Note: the PDK is modified. The flow below ran on IHP SG13G2 with a modified .lib file, in which the cells' delays, pin capacitances and power were randomly rescaled. The results are therefore not those of the original IHP SG13G2. The other PDK files (.lef, .gds, wire RC) are unchanged.

`src/rtl/alu_pkg.sv`:
```
// Shared definitions for the ALU command path: opcodes, feeder FSM states,
// the packed command word and the ALU pipeline latency.
package alu_pkg;

   localparam int ALU_LAT = 2;
   localparam int CMD_W   = 10;

   typedef enum logic [1:0] {
      OP_ADD = 2'd0,
      OP_MUL = 2'd1,
      OP_SUB = 2'd2,
      OP_AND = 2'd3
   } op_t;

   typedef enum logic [1:0] {
      ST_IDLE  = 2'd0,
      ST_RUN   = 2'd1,
      ST_DRAIN = 2'd2
   } state_t;

   typedef struct packed {
      op_t        op;
      logic [3:0] a;
      logic [3:0] b;
   } cmd_t;

endpackage

```
`src/rtl/alu_cmd_feeder_if.sv`:
```
// Command handshake into the feeder: producer drives valid and payload,
// the feeder answers with ready.
interface alu_cmd_feeder_if;

   logic       in_valid;
   logic       in_ready;
   logic [3:0] in_a;
   logic [3:0] in_b;
   logic [1:0] in_op;

   modport master (output in_valid, output in_a, output in_b, output in_op, input in_ready);
   modport slave  (input in_valid, input in_a, input in_b, input in_op, output in_ready);

endinterface

```
`src/rtl/alu_cmd_fifo.sv`:
```
// DEPTH-deep synchronous FIFO with occupancy count, sync flush and async reset.
// The caller only pushes when not full and only pops when not empty.
module alu_cmd_fifo #(
   parameter int DEPTH  = 8,
   parameter int ADDR_W = 3,
   parameter int WIDTH  = 10
) (
   input  logic              clk,
   input  logic              rst,
   input  logic              flush,
   input  logic              push,
   input  logic [WIDTH-1:0]  wdata,
   input  logic              pop,
   output logic [WIDTH-1:0]  rdata,
   output logic [ADDR_W:0]   count
);

   logic [WIDTH-1:0]  mem [DEPTH];
   logic [ADDR_W-1:0] wptr;
   logic [ADDR_W-1:0] rptr;

   always_ff @(posedge clk or posedge rst) begin
      if (rst) begin
         wptr  <= '0;
         rptr  <= '0;
         count <= '0;
      end else if (flush) begin
         wptr  <= '0;
         rptr  <= '0;
         count <= '0;
      end else begin
         if (push) wptr <= wptr + 1'b1;
         if (pop)  rptr <= rptr + 1'b1;
         unique case ({push, pop})
            2'b10:   count <= count + 1'b1;
            2'b01:   count <= count - 1'b1;
            default: count <= count;
         endcase
      end
   end

   // Storage carries no reset; only pointers and count define validity.
   always_ff @(posedge clk) begin
      if (push && !flush) mem[wptr] <= wdata;
   end

   assign rdata = mem[rptr];

endmodule

```
`src/rtl/alu_cmd_feeder.sv`:
```
// Command feeder for alu_seq: FIFO-buffered issue with a latency-matched result strobe.
// Optional ALU_FEED_TAG_EN adds an opcode tag pipe driving res_op.
module alu_cmd_feeder
   import alu_pkg::*;
#(
   parameter int DEPTH   = 8,
   parameter int ADDR_W  = 3,
   parameter int ALU_LAT = alu_pkg::ALU_LAT
) (
   input  logic              clk,
   input  logic              rst,
   input  logic              flush,
   input  logic              enable,
   alu_cmd_feeder_if.slave   in_if,
   output logic [3:0]        alu_a,
   output logic [3:0]        alu_b,
   output logic [1:0]        alu_op,
   input  logic [7:0]        alu_res,
   output logic              res_valid,
   output logic [7:0]        res_data,
`ifdef ALU_FEED_TAG_EN
   output logic [1:0]        res_op,
`endif
   output logic [ADDR_W:0]   count,
   output logic              busy
);

   localparam logic [ADDR_W:0] FULL_CNT = (ADDR_W+1)'(DEPTH);

   state_t              state;
   cmd_t                wcmd;
   cmd_t                head;
   logic                push;
   logic                pop;
   logic [ADDR_W:0]     cnt_nxt;
   logic [ALU_LAT-1:0]  tag_p;
   logic [ALU_LAT-1:0]  tag_nxt;
`ifdef ALU_FEED_TAG_EN
   logic [1:0]          op_p [ALU_LAT];
`endif

   assign in_if.in_ready = (count < FULL_CNT);
   assign push    = in_if.in_valid && in_if.in_ready && !flush;
   assign pop     = (state == ST_RUN) && enable && (count != '0) && !flush;
   assign cnt_nxt = count + (ADDR_W+1)'(push) - (ADDR_W+1)'(pop);
   assign tag_nxt = (tag_p << 1) | ALU_LAT'(pop);

   assign wcmd.op = op_t'(in_if.in_op);
   assign wcmd.a  = in_if.in_a;
   assign wcmd.b  = in_if.in_b;

   alu_cmd_fifo #(
      .DEPTH  (DEPTH),
      .ADDR_W (ADDR_W),
      .WIDTH  (CMD_W)
   ) u_fifo (
      .clk   (clk),
      .rst   (rst),
      .flush (flush),
      .push  (push),
      .wdata (wcmd),
      .pop   (pop),
      .rdata (head),
      .count (count)
   );

   // Issue stage: pop head into the ALU operand registers; tag bit marks a real command.
   always_ff @(posedge clk or posedge rst) begin
      if (rst) begin
         state     <= ST_IDLE;
         alu_a     <= '0;
         alu_b     <= '0;
         alu_op    <= '0;
         tag_p     <= '0;
         res_valid <= 1'b0;
`ifdef ALU_FEED_TAG_EN
         for (int i = 0; i < ALU_LAT; i++) op_p[i] <= '0;
         res_op    <= '0;
`endif
      end else if (flush) begin
         state     <= ST_IDLE;
         tag_p     <= '0;
         res_valid <= 1'b0;
`ifdef ALU_FEED_TAG_EN
         for (int i = 0; i < ALU_LAT; i++) op_p[i] <= '0;
         res_op    <= '0;
`endif
      end else begin
         tag_p     <= tag_nxt;
         res_valid <= tag_p[ALU_LAT-1];
`ifdef ALU_FEED_TAG_EN
         op_p[0] <= pop ? head.op : 2'd0;
         for (int i = 1; i < ALU_LAT; i++) op_p[i] <= op_p[i-1];
         res_op  <= op_p[ALU_LAT-1];
`endif
         if (pop) begin
            alu_a  <= head.a;
            alu_b  <= head.b;
            alu_op <= head.op;
         end
         unique case (state)
            ST_IDLE:  if (enable && count != '0) state <= ST_RUN;
            ST_RUN:   if (!enable || cnt_nxt == '0) state <= ST_DRAIN;
            ST_DRAIN: begin
               if (enable && count != '0) state <= ST_RUN;
               else if (tag_nxt == '0)    state <= ST_IDLE;
            end
            default:  state <= ST_IDLE;
         endcase
      end
   end

   assign res_data = alu_res;
   assign busy     = (state != ST_IDLE);

endmodule

```
`src/flat_wrapper.sv`:
```
// flat-port wrapper written by rule: the top's interface ports become plain ports
module alu_cmd_feeder_flat import alu_pkg::*;
#(
   parameter int DEPTH   = 8,
   parameter int ADDR_W  = 3,
   parameter int ALU_LAT = alu_pkg::ALU_LAT
)
  (clk, rst, flush, enable, alu_a, alu_b, alu_op, alu_res, res_valid, res_data, count, busy, in_if_in_valid, in_if_in_a, in_if_in_b, in_if_in_op, in_if_in_ready);
  alu_cmd_feeder_if in_if_i ();
  input  logic clk;
  input  logic rst;
  input  logic flush;
  input  logic enable;
  output logic [3:0] alu_a;
  output logic [3:0] alu_b;
  output logic [1:0] alu_op;
  input  logic [7:0] alu_res;
  output logic res_valid;
  output logic [7:0] res_data;
  output logic [ADDR_W:0] count;
  output logic busy;
  input wire logic [$bits(in_if_i.in_valid)-1:0] in_if_in_valid;
  input wire logic [$bits(in_if_i.in_a)-1:0] in_if_in_a;
  input wire logic [$bits(in_if_i.in_b)-1:0] in_if_in_b;
  input wire logic [$bits(in_if_i.in_op)-1:0] in_if_in_op;
  output wire logic [$bits(in_if_i.in_ready)-1:0] in_if_in_ready;
  assign in_if_i.in_valid = in_if_in_valid;
  assign in_if_i.in_a = in_if_in_a;
  assign in_if_i.in_b = in_if_in_b;
  assign in_if_i.in_op = in_if_in_op;
  assign in_if_in_ready = in_if_i.in_ready;
  alu_cmd_feeder #(.DEPTH(DEPTH), .ADDR_W(ADDR_W), .ALU_LAT(ALU_LAT)) u_core (.clk(clk), .rst(rst), .flush(flush), .enable(enable), .in_if(in_if_i), .alu_a(alu_a), .alu_b(alu_b), .alu_op(alu_op), .alu_res(alu_res), .res_valid(res_valid), .res_data(res_data), .count(count), .busy(busy));
endmodule
```
`config.mk`:
```
export PLATFORM = ihp-sg13g2
export DESIGN_NAME = alu_cmd_feeder_flat
export DESIGN_NICKNAME = d
export VERILOG_FILES = /design/src/rtl/alu_pkg.sv /design/src/rtl/alu_cmd_feeder_if.sv /design/src/rtl/alu_cmd_fifo.sv /design/src/rtl/alu_cmd_feeder.sv /design/src/flat_wrapper.sv
export SDC_FILE = /design/constraint.sdc
export NUM_CORES = 1
export LEC_CHECK = 0
export ABC_CLOCK_PERIOD_IN_PS = 1700
export BUFFER_PORTS_ARGS = -buffer_cell sg13g2_buf_4
export CORE_ASPECT_RATIO = 0.75
export CORE_MARGIN = 24
export CORE_UTILIZATION = 53
export CTS_CLUSTER_SIZE = 6
export DETAILED_ROUTE_END_ITERATION = 7
export HOLD_SLACK_MARGIN = 0.15
export LIB_FILES = /design/modified/sg13g2_stdcell_typ_1p20V_25C.lib
export PLACE_DENSITY = 0.78
export SYNTH_ARGS = -nofsm -noshare
export SYNTH_HDL_FRONTEND = slang
export SYNTH_HIERARCHICAL = 1
export SYNTH_SLANG_ARGS = --single-unit
```
`constraint.sdc`:
```
create_clock -name clk -period 1.7 [get_ports clk]
set_input_delay 0.51 -clock clk [delete_from_list [all_inputs] [get_ports clk]]
set_output_delay 0.51 -clock clk [all_outputs]
set_load 0.02 [all_outputs]
```
`ihp-sg13g2_excerpts/config.mk`:
```
# Some lines of ihp-sg13g2/config.mk
# A value set with ?= is a default, which the design's own settings replace.
export DONT_USE_CELLS += \
sg13g2_lgcp_1 \
sg13g2_sighold \
sg13g2_slgcp_1 \
sg13g2_dfrbp_2
export MIN_ROUTING_LAYER    ?= Metal2
export MAX_ROUTING_LAYER    ?= Metal5
```
`ihp-sg13g2_excerpts/tech.lef`:
```
# Some lines of ihp-sg13g2/lef/sg13g2_tech.lef
LAYER Metal1
  TYPE ROUTING ;
  DIRECTION HORIZONTAL ;
  PITCH 0.42 ;
  WIDTH 0.16 ;
END Metal1
LAYER Metal2
  TYPE ROUTING ;
  DIRECTION VERTICAL ;
  PITCH 0.48 ;
  WIDTH 0.20 ;
END Metal2
LAYER Metal3
  TYPE ROUTING ;
  DIRECTION HORIZONTAL ;
  PITCH 0.42 ;
  WIDTH 0.20 ;
END Metal3
LAYER Metal4
  TYPE ROUTING ;
  DIRECTION VERTICAL ;
  PITCH 0.48 ;
  WIDTH 0.20 ;
END Metal4
LAYER Metal5
  TYPE ROUTING ;
  DIRECTION HORIZONTAL ;
  PITCH 0.42 ;
  WIDTH 0.20 ;
END Metal5
# Some lines of ihp-sg13g2/lef/sg13g2_stdcell.lef
SITE CoreSite
  CLASS CORE ;
  SIZE 0.48 BY 3.78 ;
END CoreSite
```
`ihp-sg13g2_excerpts/setRC.tcl`:
```
# Some lines of ihp-sg13g2/setRC.tcl
# kohm/um and pF/um, for estimates until the routed wires are extracted.
set_layer_rc -layer Metal2 -resistance 2.53519E-03 -capacitance 1.69121E-04
set_layer_rc -layer Metal3 -resistance 1.54329E-03 -capacitance 1.82832E-04
set_layer_rc -layer Metal4 -resistance 6.31424E-04 -capacitance 1.66454E-04
set_layer_rc -layer Metal5 -resistance 6.84051E-04 -capacitance 8.57431E-05
set_wire_rc -signal -resistance 2.07259E-03 -capacitance 1.73072E-04
set_wire_rc -clock -resistance 2.48603E-03 -capacitance 1.44812E-04
```
`ihp-sg13g2_excerpts/modified/cells.lib`:
```
/* modified .lib (not the original values) */
/* An excerpt, not the whole library; the values are the modified ones that the flow read. Cells:
   for some kinds of gate, the type with the most instances after synthesis (run 1). It also covers
   part of the worst setup path after layout (run 1). Some of that path's arcs have their delay
   table, with only the index points near the path's slews and loads. Where several tables fit an
   arc's edges, the slowest sets its delay; tables that set no delay on this path are left out.
   Further tables are examples, with their first few index points only. Everything else is left out.
   */
/* /design/modified/sg13g2_stdcell_typ_1p20V_25C.lib (modified) */
library (sg13g2_stdcell_typ_1p20V_25C) {
  delay_model : table_lookup;
  capacitive_load_unit (1,pf);
  leakage_power_unit : "1pW";
  time_unit : "1ns";
  voltage_unit : "1V";
  nom_voltage : 1.2;
  power_lut_template (POWER_7x7ds1) {
    variable_1 : input_transition_time;
    variable_2 : total_output_net_capacitance;
  }
  lu_table_template (TIMING_DELAY_7x7ds1) {
    variable_1 : input_net_transition;
    variable_2 : total_output_net_capacitance;
  }
  power_lut_template (passive_POWER_7x1ds1) {
    variable_1 : input_transition_time;
  }
  cell (sg13g2_a21oi_1) {
    area : 9.072;
    cell_leakage_power : 185.453;
    pin (Y) {
      direction : "output";
      function : "!((A1*A2)+B1)";
      max_capacitance : 0.3;
      timing () {
        related_pin : "A1";
        timing_sense : negative_unate;
        timing_type : combinational;
        cell_rise (TIMING_DELAY_7x7ds1) {
          index_1 ("0.0186, 0.0966");
          index_2 ("0.001, 0.0234, 0.039");
          values ( \
            "0.0698962, 0.266267, 0.400417", \
            "0.108245, 0.314631, 0.449412" \
          );
        }
      }
    }
    pin (A1) {
      direction : "input";
      capacitance : 0.00244128;
    }
    pin (A2) {
      direction : "input";
      capacitance : 0.00247009;
    }
    pin (B1) {
      direction : "input";
      capacitance : 0.00233141;
    }
  }
  cell (sg13g2_and4_1) {
    area : 14.5152;
    cell_leakage_power : 399.521;
    pin (X) {
      direction : "output";
      function : "(A*B*C*D)";
      max_capacitance : 0.3;
      timing () {
        related_pin : "A";
        timing_sense : positive_unate;
        timing_type : combinational;
        cell_rise (TIMING_DELAY_7x7ds1) {
          index_1 ("0.0186, 0.0966, 0.174");
          index_2 ("0.001, 0.0234");
          values ( \
            "0.109232, 0.188784", \
            "0.138106, 0.218316", \
            "0.161688, 0.242779" \
          );
        }
      }
    }
    pin (A) {
      direction : "input";
      capacitance : 0.00194321;
    }
    pin (B) {
      direction : "input";
      capacitance : 0.00204655;
    }
    pin (C) {
      direction : "input";
      capacitance : 0.00204278;
    }
    pin (D) {
      direction : "input";
      capacitance : 0.0020493;
    }
  }
  cell (sg13g2_buf_1) {
    area : 7.2576;
    cell_leakage_power : 221.737;
    pin (X) {
      direction : "output";
      function : "A";
      max_capacitance : 0.3;
      internal_power () {
        related_pin : "A";
        rise_power (POWER_7x7ds1) {
          index_1 ("0.0186, 0.0966, 0.174");
          index_2 ("0.001, 0.0234");
          values ( \
            "0.00428582, 0.00459332", \
            "0.00408229, 0.00433433", \
            "0.00411078, 0.00429568" \
          );
        }
      }
    }
    pin (A) {
      direction : "input";
      capacitance : 0.00194652;
    }
  }
  cell (sg13g2_buf_2) {
    area : 9.072;
    pin (X) {
      direction : "output";
      function : "A";
      max_capacitance : 0.6;
      timing () {
        related_pin : "A";
        timing_sense : positive_unate;
        timing_type : combinational;
        cell_fall (TIMING_DELAY_7x7ds1) {
          index_1 ("0.174, 0.3294");
          index_2 ("0.001, 0.0468");
          values ( \
            "0.17329, 0.265847", \
            "0.221413, 0.320773" \
          );
        }
      }
    }
    pin (A) {
      direction : "input";
      capacitance : 0.00225256;
    }
  }
  cell (sg13g2_buf_4) {
    area : 14.5152;
    pin (X) {
      direction : "output";
      function : "A";
      max_capacitance : 1.2;
      timing () {
        related_pin : "A";
        timing_sense : positive_unate;
        timing_type : combinational;
        cell_rise (TIMING_DELAY_7x7ds1) {
          index_1 ("0.0186, 0.0966");
          index_2 ("0.001, 0.0936");
          values ( \
            "0.101334, 0.209455", \
            "0.160964, 0.270776" \
          );
        }
      }
    }
    pin (A) {
      direction : "input";
      capacitance : 0.00318385;
    }
  }
  cell (sg13g2_dfrbpq_1) {
    area : 48.9888;
    cell_leakage_power : 1266.08;
    pin (Q) {
      direction : "output";
      function : "IQ";
      max_capacitance : 0.3;
      timing () {
        related_pin : "CLK";
        timing_sense : non_unate;
        timing_type : rising_edge;
        cell_rise (TIMING_DELAY_7x7ds1) {
          index_1 ("0.0186, 0.0966");
          index_2 ("0.001, 0.0234");
          values ( \
            "0.139118, 0.197185", \
            "0.172556, 0.231135" \
          );
        }
      }
    }
    pin (CLK) {
      direction : "input";
      capacitance : 0.00329592;
      internal_power () {
        rise_power (passive_POWER_7x1ds1) {
          index_1 ("0.0186, 0.0966");
          values ( \
            "0.00729089, 0.00703593" \
          );
        }
      }
    }
    pin (D) {
      direction : "input";
      capacitance : 0.00168935;
    }
    pin (RESET_B) {
      direction : "input";
      capacitance : 0.00605313;
    }
    ff (IQ,IQN) {
      clear : "RESET_B'";
      clocked_on : "CLK";
      next_state : "D";
    }
  }
  cell (sg13g2_inv_1) {
    area : 5.4432;
    cell_leakage_power : 81.9042;
    pin (Y) {
      direction : "output";
      function : "!(A)";
      max_capacitance : 0.3;
      timing () {
        related_pin : "A";
        timing_sense : negative_unate;
        timing_type : combinational;
        cell_fall (TIMING_DELAY_7x7ds1) {
          index_1 ("0.0186, 0.0966, 0.174, 0.3294");
          index_2 ("0.001, 0.0234");
          values ( \
            "0.0322118, 0.11688", \
            "0.0642884, 0.190917", \
            "0.081659, 0.24607", \
            "0.103628, 0.328601" \
          );
        }
      }
    }
    pin (A) {
      direction : "input";
      capacitance : 0.00237998;
    }
  }
  cell (sg13g2_mux2_1) {
    area : 18.144;
    cell_leakage_power : 374.435;
    pin (X) {
      direction : "output";
      function : "(!S*A0)+(S*A1)";
      max_capacitance : 0.3;
      timing () {
        related_pin : "S";
        timing_sense : negative_unate;
        timing_type : combinational;
        when : "(A0 * !A1)";
        cell_rise (TIMING_DELAY_7x7ds1) {
          index_1 ("0.0966, 0.174, 0.3294");
          index_2 ("0.001, 0.0234");
          values ( \
            "0.139931, 0.205116", \
            "0.159399, 0.224559", \
            "0.18703, 0.252251" \
          );
        }
      }
      internal_power () {
        related_pin : "S";
        rise_power (POWER_7x7ds1) {
          index_1 ("0.0186, 0.0966, 0.174");
          index_2 ("0.001, 0.0234");
          values ( \
            "0.00671681, 0.00699845", \
            "0.00664922, 0.00691658", \
            "0.00662613, 0.0068411" \
          );
        }
      }
    }
    pin (A0) {
      direction : "input";
      capacitance : 0.00333666;
    }
    pin (A1) {
      direction : "input";
      capacitance : 0.00346153;
    }
    pin (S) {
      direction : "input";
      capacitance : 0.00606037;
    }
  }
  cell (sg13g2_nand3_1) {
    area : 9.072;
    cell_leakage_power : 174.37;
    pin (Y) {
      direction : "output";
      function : "!(A*B*C)";
      max_capacitance : 0.3;
      timing () {
        related_pin : "C";
        timing_sense : negative_unate;
        timing_type : combinational;
        cell_fall (TIMING_DELAY_7x7ds1) {
          index_1 ("0.0966, 0.174");
          index_2 ("0.001, 0.0234, 0.039");
          values ( \
            "0.0804061, 0.21705, 0.307675", \
            "0.0968923, 0.242678, 0.334497" \
          );
        }
      }
    }
    pin (A) {
      direction : "input";
      capacitance : 0.00224622;
    }
    pin (B) {
      direction : "input";
      capacitance : 0.0023474;
    }
    pin (C) {
      direction : "input";
      capacitance : 0.00232375;
    }
  }
  cell (sg13g2_nor2_1) {
    area : 7.2576;
    cell_leakage_power : 101.996;
    pin (Y) {
      direction : "output";
      function : "!(A+B)";
      max_capacitance : 0.3;
    }
    pin (A) {
      direction : "input";
      capacitance : 0.00276702;
    }
    pin (B) {
      direction : "input";
      capacitance : 0.00265634;
    }
  }
  cell (sg13g2_nor3_1) {
    area : 9.072;
    pin (Y) {
      direction : "output";
      function : "!(A+B+C)";
      max_capacitance : 0.3;
      timing () {
        related_pin : "A";
        timing_sense : negative_unate;
        timing_type : combinational;
        cell_rise (TIMING_DELAY_7x7ds1) {
          index_1 ("0.0186, 0.0966");
          index_2 ("0.001, 0.0234");
          values ( \
            "0.0798373, 0.286626", \
            "0.106434, 0.315103" \
          );
        }
      }
    }
    pin (A) {
      direction : "input";
      capacitance : 0.00273999;
    }
    pin (B) {
      direction : "input";
      capacitance : 0.00275026;
    }
    pin (C) {
      direction : "input";
      capacitance : 0.00263787;
    }
  }
  cell (sg13g2_nor3_2) {
    area : 16.3296;
    pin (Y) {
      direction : "output";
      function : "!(A+B+C)";
      max_capacitance : 0.6;
      timing () {
        related_pin : "C";
        timing_sense : negative_unate;
        timing_type : combinational;
        cell_rise (TIMING_DELAY_7x7ds1) {
          index_1 ("0.0186, 0.0966, 0.174");
          index_2 ("0.001, 0.0468");
          values ( \
            "0.0481498, 0.263667", \
            "0.0723085, 0.294153", \
            "0.0871427, 0.325986" \
          );
        }
      }
    }
    pin (A) {
      direction : "input";
      capacitance : 0.00524132;
    }
    pin (B) {
      direction : "input";
      capacitance : 0.00523414;
    }
    pin (C) {
      direction : "input";
      capacitance : 0.00507038;
    }
  }
  cell (sg13g2_or4_1) {
    area : 14.5152;
    cell_leakage_power : 208.503;
    pin (X) {
      direction : "output";
      function : "(A+B+C+D)";
      max_capacitance : 0.3;
      timing () {
        related_pin : "A";
        timing_sense : positive_unate;
        timing_type : combinational;
        cell_rise (TIMING_DELAY_7x7ds1) {
          index_1 ("0.0186, 0.0966, 0.174");
          index_2 ("0.001, 0.0234, 0.039");
          values ( \
            "0.106054, 0.21539, 0.28476", \
            "0.173689, 0.282785, 0.352179", \
            "0.220426, 0.331462, 0.400603" \
          );
        }
      }
    }
    pin (A) {
      direction : "input";
      capacitance : 0.00245846;
    }
    pin (B) {
      direction : "input";
      capacitance : 0.00237229;
    }
    pin (C) {
      direction : "input";
      capacitance : 0.00234117;
    }
    pin (D) {
      direction : "input";
      capacitance : 0.00226318;
    }
  }
  cell (sg13g2_tiehi) {
    area : 7.2576;
    cell_leakage_power : 154.456;
    pin (L_HI) {
      direction : "output";
      function : "1";
    }
  }
  cell (sg13g2_xnor2_1) {
    area : 14.5152;
    cell_leakage_power : 255.145;
    pin (Y) {
      direction : "output";
      function : "!(A^B)";
      max_capacitance : 0.3;
      timing () {
        related_pin : "A";
        timing_sense : non_unate;
        timing_type : combinational;
        cell_rise (TIMING_DELAY_7x7ds1) {
          index_1 ("0.0186, 0.0966");
          index_2 ("0.001, 0.0234");
          values ( \
            "0.0712589, 0.244204", \
            "0.107339, 0.286344" \
          );
        }
      }
    }
    pin (A) {
      direction : "input";
      capacitance : 0.00455365;
    }
    pin (B) {
      direction : "input";
      capacitance : 0.00412153;
    }
  }
}
```
(results with the modified .lib)
== Word-level counts from Yosys, hierarchy flattened ==
Memories as Yosys holds them, arrays and structs flattened. A register that Yosys moved wholly into a read port is not among the register bits.
Index checks and enable logic that the tools add are counted.
Word-level totals
  register bits after elaboration: 15
  memory bits (writable): 80
  input bits: 23
  logic and storage cells: 59
  memories kept: 1
Cells by class
  add/sub/neg operators: 6
  $lt $le $gt $ge: 1
  equality and inequality tests: 7
  multiplexer cells: 16
  bitwise gates (word level): 2
  reduce and logical (&&, ||, !) cells: 20
Memories
  u_core.u_fifo.mem: depth 8, bits a word 10, rd ports 1, clocked after memory_dff 1, wr ports 1, RTL line alu_cmd_fifo.sv:18  | logic [WIDTH-1:0] mem [DEPTH];
Operators by type and width (count)
  two-way mux 2 bit: 6
  two-way mux 3 bit: 4
  one-hot mux 4 bit (2 select lines): 1
  logical AND 1 bit: 7
  adder 3 x 1 -> 3 bit (second input constant): 2
  one-hot mux 2 bit (3 select lines): 1
  nonzero test 2 bit: 3
  adder 4 x 1 -> 4 bit: 1
  adder 4 x 1 -> 4 bit (second input constant): 1
  == test 2 x 1 -> 1 bit (second input constant): 2
  == test 2 bit (second input constant): 2
  zero test 2 bit: 2
  zero test 4 bit: 1
  less-than comparator 4 bit (second input constant): 1
  two-way mux 4 bit: 1
  inequality test 4 x 2 -> 1 bit (second input constant): 1
  nonzero test 4 bit: 1
  subtractor 4 x 1 -> 4 bit: 1
  subtractor 4 x 1 -> 4 bit (second input constant): 1
  two-way mux 1 bit: 3
  inequality test 3 x 2 -> 1 bit (second input constant): 1
  inequality test 3 bit (second input constant): 1
  AND reduction 3 bit: 1
  nonzero test 3 bit: 1
  5 further kinds: 6

== Logic depth before layout (Yosys ltp) ==
Gate-level depths: netlist (run 1).
  word-level depth: 10
  depth in mapped cells: 8
  depth with buffers taken out: 6

== Cells and area by module ==
The synthesis (run 1) kept the hierarchy.
By module, submodules not included
  alu_cmd_fifo: instances 1, cells an instance 276, area each 7640.4 µm², seq. area each 4409.0 µm²
  alu_cmd_feeder: instances 1, cells an instance 55, area each 1230.2 µm², seq. area each 734.8 µm²

== Least setup slack after synthesis (run 1) ==
Ideal clock, no wire load.
  path kind: input -> register
  start: input in_if_in_valid
  end: memory u_core.u_fifo.mem[3][0]
  arrival: 1.558 ns
  path slack: 0.033 ns
  stages: 7
  cell sequence: inv_1 > nor3_1 > nand2_2 > or2_2 > nor3_2 > buf_8 > mux2_1
Between the ends
  longest elaborated chain between the ends: 5
Ends and longest elaborated chain
  start, declared: RTL line flat_wrapper.sv:22  | input wire logic [$bits(in_if_i.in_valid)-1:0] in_if_in_valid;
  logical AND 1 bit (2 in a row): RTL line alu_cmd_feeder.sv:43  | assign push = in_if.in_valid && in_if.in_ready && !flush;
  named net u_core.push: RTL line alu_cmd_feeder.sv:33  | logic push;
  logical AND 1 bit: RTL line alu_cmd_fifo.sv:44  | if (push && !flush) mem[wptr] <= wdata;
  two-way mux 1 bit: RTL line alu_cmd_fifo.sv:44
  two-way mux 1 bit (implied by the code): RTL line alu_cmd_fifo.sv:44
  end, declared: RTL line alu_cmd_fifo.sv:18
The timed path passes the listed nets, and every way through them passes these cells.

== Worst setup path after layout (run 1) ==
  start: input in_if_in_valid
  end: memory u_core.u_fifo.mem[2][9]
Same word-level chain as after synthesis.

== Cells and area after synthesis (run 1), for the excerpt's cell types ==
Cells by type
  dfrbpq_1: count 105, area 5143.8 µm²
  mux2_1: count 102, area 1850.7 µm²
  buf_1: count 21, area 152.4 µm²
  nor2_1: count 14, area 101.6 µm²
  nand3_1: count 8, area 72.6 µm²
  inv_1: count 7, area 38.1 µm²
  buf_4: count 5, area 72.6 µm²
  xnor2_1: count 5, area 72.6 µm²
  nor3_2: count 4, area 65.3 µm²
  a21oi_1: count 3, area 27.2 µm²
  buf_2: count 3, area 27.2 µm²
  or4_1: count 2, area 29.0 µm²
  and4_1: count 1, area 14.5 µm²
  nor3_1: count 1, area 9.1 µm²
  tiehi: count 1, area 7.3 µm²
  other types (15): count 49, area 1186.6 µm²
  all cells: count 331, area 8870.6 µm²

== Worst setup path after layout (run 1), arc by arc ==
With extracted wires. A load is pins plus wire; the timer also models wire resistance, so a delay can differ from the table's value at that load.
Launch
  path kind: input -> register
  arrival at the input port: 0.5100 ns
Arc by arc
  buf_4: arc A -> X, edge in and out rise -> rise, wire delay to the input 0.0001 ns, slew at the input 0.0002 ns, load 0.0071 pF, arc delay 0.0944 ns, arrival at the output 0.6045 ns
  inv_1: arc A -> Y, edge in and out rise -> fall, wire delay to the input 0.0001 ns, slew at the input 0.0343 ns, load 0.0034 pF, arc delay 0.0488 ns, arrival at the output 0.6534 ns
  nor3_1: arc A -> Y, edge in and out fall -> rise, wire delay to the input 0.0000 ns, slew at the input 0.0320 ns, load 0.0200 pF, arc delay 0.2603 ns, arrival at the output 0.9137 ns
  inv_1: arc A -> Y, edge in and out rise -> fall, wire delay to the input 0.0004 ns, slew at the input 0.2905 ns, load 0.0072 pF, arc delay 0.1564 ns, arrival at the output 1.0705 ns
  nor3_2: arc C -> Y, edge in and out fall -> rise, wire delay to the input 0.0000 ns, slew at the input 0.1145 ns, load 0.0182 pF, arc delay 0.1603 ns, arrival at the output 1.2308 ns
  nand3_1: arc C -> Y, edge in and out rise -> fall, wire delay to the input 0.0004 ns, slew at the input 0.1591 ns, load 0.0177 pF, arc delay 0.2009 ns, arrival at the output 1.4321 ns
  buf_2: arc A -> X, edge in and out fall -> fall, wire delay to the input 0.0002 ns, slew at the input 0.1778 ns, load 0.0467 pF, arc delay 0.2661 ns, arrival at the output 1.6984 ns
  mux2_1: arc S -> X, edge in and out fall -> rise, wire delay to the input 0.0012 ns, slew at the input 0.1186 ns, load 0.0063 pF, arc delay 0.1607 ns, arrival at the output 1.8603 ns
End of the path
  arrival: 1.8604 ns
  required time: 2.0193 ns
  path slack: 0.1589 ns

(results with the modified .lib)
==> reports/metrics.yaml, run 1 <==
busiest_layer: "Metal2"
powerDensity_nw_per_um2: 440
metal3_usage: 0.102
synth-simple-area-share: 0.0505
fin_crit_sh: 0.907
clk_latency_ns: 0.42
grt_pass1_wl_um: 22300
clkTransAtPathRegs_ns: 0.05
drive_gt1_frac: 0.187
muxShareOfSynthArea: 0.295
drtIter0Drc: 142
ys_warn_count: 5
hold_path.class: "reg -> reg"
drc: 0
cp_data_arrival_time_ns: 1.86
maxCapViolations: 0
via_count: 2794
fin_util: 0.677
port_buffers: 31
ys_types: 30
clkSinkCount: 105
wl_metal2_um: 7740
fp.dieW_um: 197
wl_per_cell_um: 29.4
total_leakage_power_nw: 993
setup_violations: 0
grt_max_degree: 17
most-common-layout-cells: "105 x dfrbpq_1, 102 x mux2_1, 80 x tiehi, 38 x buf_4, 27 x buf_2"
slew_headroom: 0.831
grt_overflow: 0
antenna_left: 0
syn2layout_area_growth_pct: 20.7
via_per_inst: 5.86
seqPwrFrac: 0.525
ys_top_cells_by_area: "dfrbpq_1 58%, mux2_1 21%, mux4_1 8.6%"
end_kind: "flip-flop"
cts_setup_buffers: 0
grt_pass1_vias: 3168
drv_fanout: 1
n_antenna_cell: 0
hold_viol: 0
synth_xor_area_frac: 0.0147
synth_comb_area_leader: "multiplexers"
htree_levels: 4
synth_top_area_cell: "dfrbpq_1"
floorplan.die_area_um2: 31600
worst_slew_pin_slew_ns: 0.425
placed_area_um2: 9850
maxSlewViolCount: 0
sw_frac_of_total: 0.205
vdd_drop_max_mv: 5.96
rsz0062_at_grt: "false"
status: "complete, but fails checks"
synth-main-ff-cell: "dfrbpq_1"
wl_metal4_um: 114
design_area_um2: 10700
die_h_um: 160
fp-row-count: 28
cts_tree: "built"
cp-start-kind: "input port"
start_util: 0.561
synth-compound-area-share: 0.00572
antenna_found_initial: 0
final_nets: 495
gr-usage-metal4: 0.000278
fillers: 658
clkPwrFrac: 0.404
crit_path_max_fanout: 5
drtPass1Iterations: 4
p_int_w: 0.00374
fin_worst_skew_ns: 0.00662
comb_power_share: 0.071
layout_commonest_cell: "dfrbpq_1"
wl_metal3_um: 6160
gp_congestion: 0.479
dp_hpwl_um: 10600
clk_path_buf_depth: 2
critPathKind: "in -> reg"
crit_required_ns: 2.02
period_needed_ns: 1.54
ioPinCount: 48
synth_area_um2: 8870
synth.top_cell.area_share: 0.580
cts-root-buf: "buf_8"
grt_util_all_layers: 0.0633
drt_wl_total_um: 14000
netlist_instances: 331
syn_area_per_cell_um2: 26.8
core_um2: 15800
synth-seq-area-share: 0.580
failed_checks: "fanout limit"
ys_seq_elements: 105
ctsHoldBuffers: 0
use_metal2: 0.156
tapCellCount: 0
cts_resized: 0
p_switching_w: 0.000967
fmax_ghz: 0.649
cts_buffers: 17
-- registers in the layout, indices dropped and copies added, names as in the netlist --
name / count
u_core/alu_a: 4
u_core/alu_b: 4
u_core/alu_op: 2
u_core/res_valid: 1
u_core/state: 2
u_core/tag_p: 2
u_core/u_fifo/count: 4
u_core/u_fifo/mem: 80
u_core/u_fifo/rptr: 3
u_core/u_fifo/wptr: 3
-- Yosys cell counts, types with 5 or more instances --
cell type	number
inv_1	7
mux2_1	102
xnor2_1	5
buf_1	21
dfrbpq_1	105
nand3_1	8
nor2_1	14
mux4_1	20
buf_8	6
buf_4	5
-- worst paths after layout --
kind / startpoint / endpoint / slack, ns / cells after the start
worst max-delay path: in_if_in_valid / u_core/u_fifo/mem[2][9] / 0.16 / 8
worst min-delay path: u_core/tag_p[1] / u_core/res_valid / 0.24 / 1
worst max register to register: u_core/u_fifo/count[3] / u_core/u_fifo/mem[2][9] / 0.19 / 6
worst min register to register: u_core/tag_p[1] / u_core/res_valid / 0.24 / 1
max in group asynchronous: rst / u_core/alu_a[2] / 0.66 / 3
min in group asynchronous: rst / u_core/u_fifo/count[1] / 0.60 / 2
-- power by group through the flow --
| stage | registers [W] | clock network (W) | logic [W] |
|---|---|---|---|
| floorplan | 0.00249 | 0 | 0.000237 |
| global placement | 0.00250 | 0 | 0.000323 |
| detailed placement | 0.00251 | 0 | 0.000332 |
| CTS | 0.00248 | 0.00193 | 0.000337 |
| global route | 0.00249 | 0.00204 | 0.000374 |
| finish | 0.00247 | 0.00190 | 0.000334 |
-- worst max-delay path, stage by stage --
cell	delay, ns
buf_4	0.09
inv_1	0.05
nor3_1	0.26
inv_1	0.16
nor3_2	0.16
nand3_1	0.20
buf_2	0.27
mux2_1	0.16
-- layout make-up --
type                       instances  area [um^2]  area share
clock buffer                      24          851      0.0795
inverter                           7         38.1     0.00356
multi-input combinational        182         3240       0.303
sequential                       105         5140       0.481
tie                               80          581      0.0542
timing repair buffer              79          847      0.0792
-- layer usage --
layer,share of wire,vias to the layer above
Metal5,0.000071,-
Metal4,0.0081,2
Metal3,0.44,28
Metal2,0.55,1282
Metal1,-,1482
-- through the flow --
| step | hold slack, ns | power (W) | setup WS (ns) | TNS (ns) | std cells |
|---|---|---|---|---|---|
| after global placement | 0.233 | 0.00282 | -0.199 | -11.69 | 453 |
| after floorplan | 0.225 | 0.00273 | 0.0332 | 0 | 410 |
| after detailed placement | 0.234 | 0.00284 | -0.252 | -15.82 | 453 |
| final | 0.244 | 0.00471 | 0.159 | 0 | 477 |
| after CTS | 0.245 | 0.00475 | 0.182 | 0 | 477 |
| after global routing | 0.261 | 0.00491 | 0.0502 | 0 | 477 |
-- cell families (layout without fill, tap and decap cells) --
group           after synthesis  in the layout
other cells                   1             80
mux                         122            122
flops                       105            105
simple gates                 46             46
xor+xnor                      9              9
buf+inv                      43            110
compound gates                5              5
(Power assumes the default switching activity.)
==> run 2: changes to the inputs <==
--- a/config.mk
+++ b/config.mk
@@ -5,10 +5,11 @@
 export SDC_FILE = /design/constraint.sdc
 export NUM_CORES = 1
 export LEC_CHECK = 0
+export ABC_AREA = 0
 export ABC_CLOCK_PERIOD_IN_PS = 1700
 export BUFFER_PORTS_ARGS = -buffer_cell sg13g2_buf_4
 export CORE_ASPECT_RATIO = 0.75
-export CORE_MARGIN = 24
+export CORE_MARGIN = 22
 export CORE_UTILIZATION = 53
 export CTS_CLUSTER_SIZE = 6
 export DETAILED_ROUTE_END_ITERATION = 7
(results with the modified .lib)
==> reports/metrics.yaml, run 2 (synthesis gave the netlist of run 1 again) <==
status: "complete, but fails checks"
failed_checks: "fanout limit"
critPathKind: "reg -> reg"
largest_reg_flops: 80
fp-row-count: 29
cts_resized: 0
grt_util_all_layers: 0.0668
htree_levels: 4
drv_fanout: 1
fin_util: 0.654
max_flop_register: "u_core/u_fifo/mem"
maxCapViolations: 0
wl_metal4_um: 147
power_w: 0.00471
total_leakage_power_nw: 1070
wl_metal3_um: 6360
design_area_um2: 10700
stdcell_count: 478
fillers: 727
grt_pass1_vias: 3146
wl_metal2_um: 7620
cts_buffers: 17
placed_area_um2: 9850
via_count: 2778
grt_pass1_wl_um: 22300
rsz0062_at_grt: "false"
ioPinCount: 48
cts_tree: "built"
fin_worst_skew_ns: 0.00629
wl_per_cell_um: 29.6
clkTransAtPathRegs_ns: 0.05
start_util: 0.542
clk_latency_ns: 0.42
drtPass1Iterations: 4
clkSinkCount: 105
n_antenna_cell: 0
port_buffers: 31
slew_headroom: 0.844
drive_gt1_frac: 0.180
drt_wl_total_um: 14100
hold_viol: 0
antenna_left: 0
syn2layout_area_growth_pct: 20.7
placedCellCount: 454
fmax_ghz: 0.625
cp-start-kind: "flip-flop"
die_h_um: 156
worst_slew_pin_slew_ns: 0.392
crit_required_ns: 1.97
final_nets: 496
end_kind: "flip-flop"
ctsHoldBuffers: 0
gp_congestion: 0.470
powerDensity_nw_per_um2: 440
period_needed_ns: 1.60
maxSlewViolCount: 0
cp_data_arrival_time_ns: 1.87
drc: 0
crit_path_max_fanout: 6
tapCellCount: 0
layout_commonest_cell: "dfrbpq_1"
via_per_inst: 5.81
drtIter0Drc: 103
most-common-layout-cells: "105 x dfrbpq_1, 102 x mux2_1, 80 x tiehi, 38 x buf_4, 25 x buf_1"
antenna_found_initial: 0
cts-root-buf: "buf_8"
setup_violations: 0
hold_path.class: "reg -> reg"
grt_max_degree: 17
grt_overflow: 0
fp.dieW_um: 193
dp_hpwl_um: 10700
fin_crit_sh: 0.941
vdd_drop_max_mv: 4.18
floorplan.die_area_um2: 30200
clk_path_buf_depth: 2
cts_setup_buffers: 0
core_um2: 16400
[run 2: layout make-up]
type | instances | area, um^2 | area share
repair buffers | 80 | 849 | 0.0793
tie cells | 80 | 581 | 0.0542
multi-input cells | 182 | 3240 | 0.303
flip-flops and latches | 105 | 5140 | 0.481
clock buffers | 24 | 851 | 0.0795
inverters | 7 | 38.1 | 0.00356
[run 2: stage by stage]
stage          setup WS [ns]  hold WS, ns  setup TNS (ns)
2_1_floorplan         0.0332        0.225               0
3_3_place_gp          -0.142        0.236           -8.91
3_5_place_dp          -0.269        0.234          -16.89
4_1_cts                0.161        0.245               0
5_1_grt               0.0494        0.257               0
6_report              0.0996        0.245               0
[run 2: where the power goes]
group	switching, W	internal (W)	total [W]
clock	0.000719	0.00118	0.00190
combinational	0.000156	0.000178	0.000335
sequential	0.0000893	0.00239	0.00248
total	0.000965	0.00374	0.00471
[run 2: worst paths after layout]
path / startpoint / end / slack [ns] / depth (start not counted)
setup reg to reg: u_core/u_fifo/count[1] / u_core/u_fifo/count[3] / 0.1 / 6
max in group asynchronous: rst / u_core/alu_a[2] / 0.78 / 3
setup / recovery: u_core/u_fifo/count[1] / u_core/u_fifo/count[3] / 0.1 / 6
hold reg to reg: u_core/tag_p[1] / u_core/res_valid / 0.24 / 1
min in group asynchronous: rst / u_core/u_fifo/rptr[2] / 0.60 / 2
hold / removal: u_core/tag_p[1] / u_core/res_valid / 0.24 / 1
[run 2: worst max-delay path, cell delays in order, from the launching register on]
cell      delay, ns
dfrbpq_1       0.21
or4_1          0.40
and4_1         0.17
nor2b_1        0.19
nand3_1        0.13
a21o_1         0.19
a21oi_1        0.16
[run 2: metal layers]
layer,track usage,share of wire
Metal5,0,0
Metal4,0.00106,0.010
Metal3,0.109,0.45
Metal2,0.163,0.54
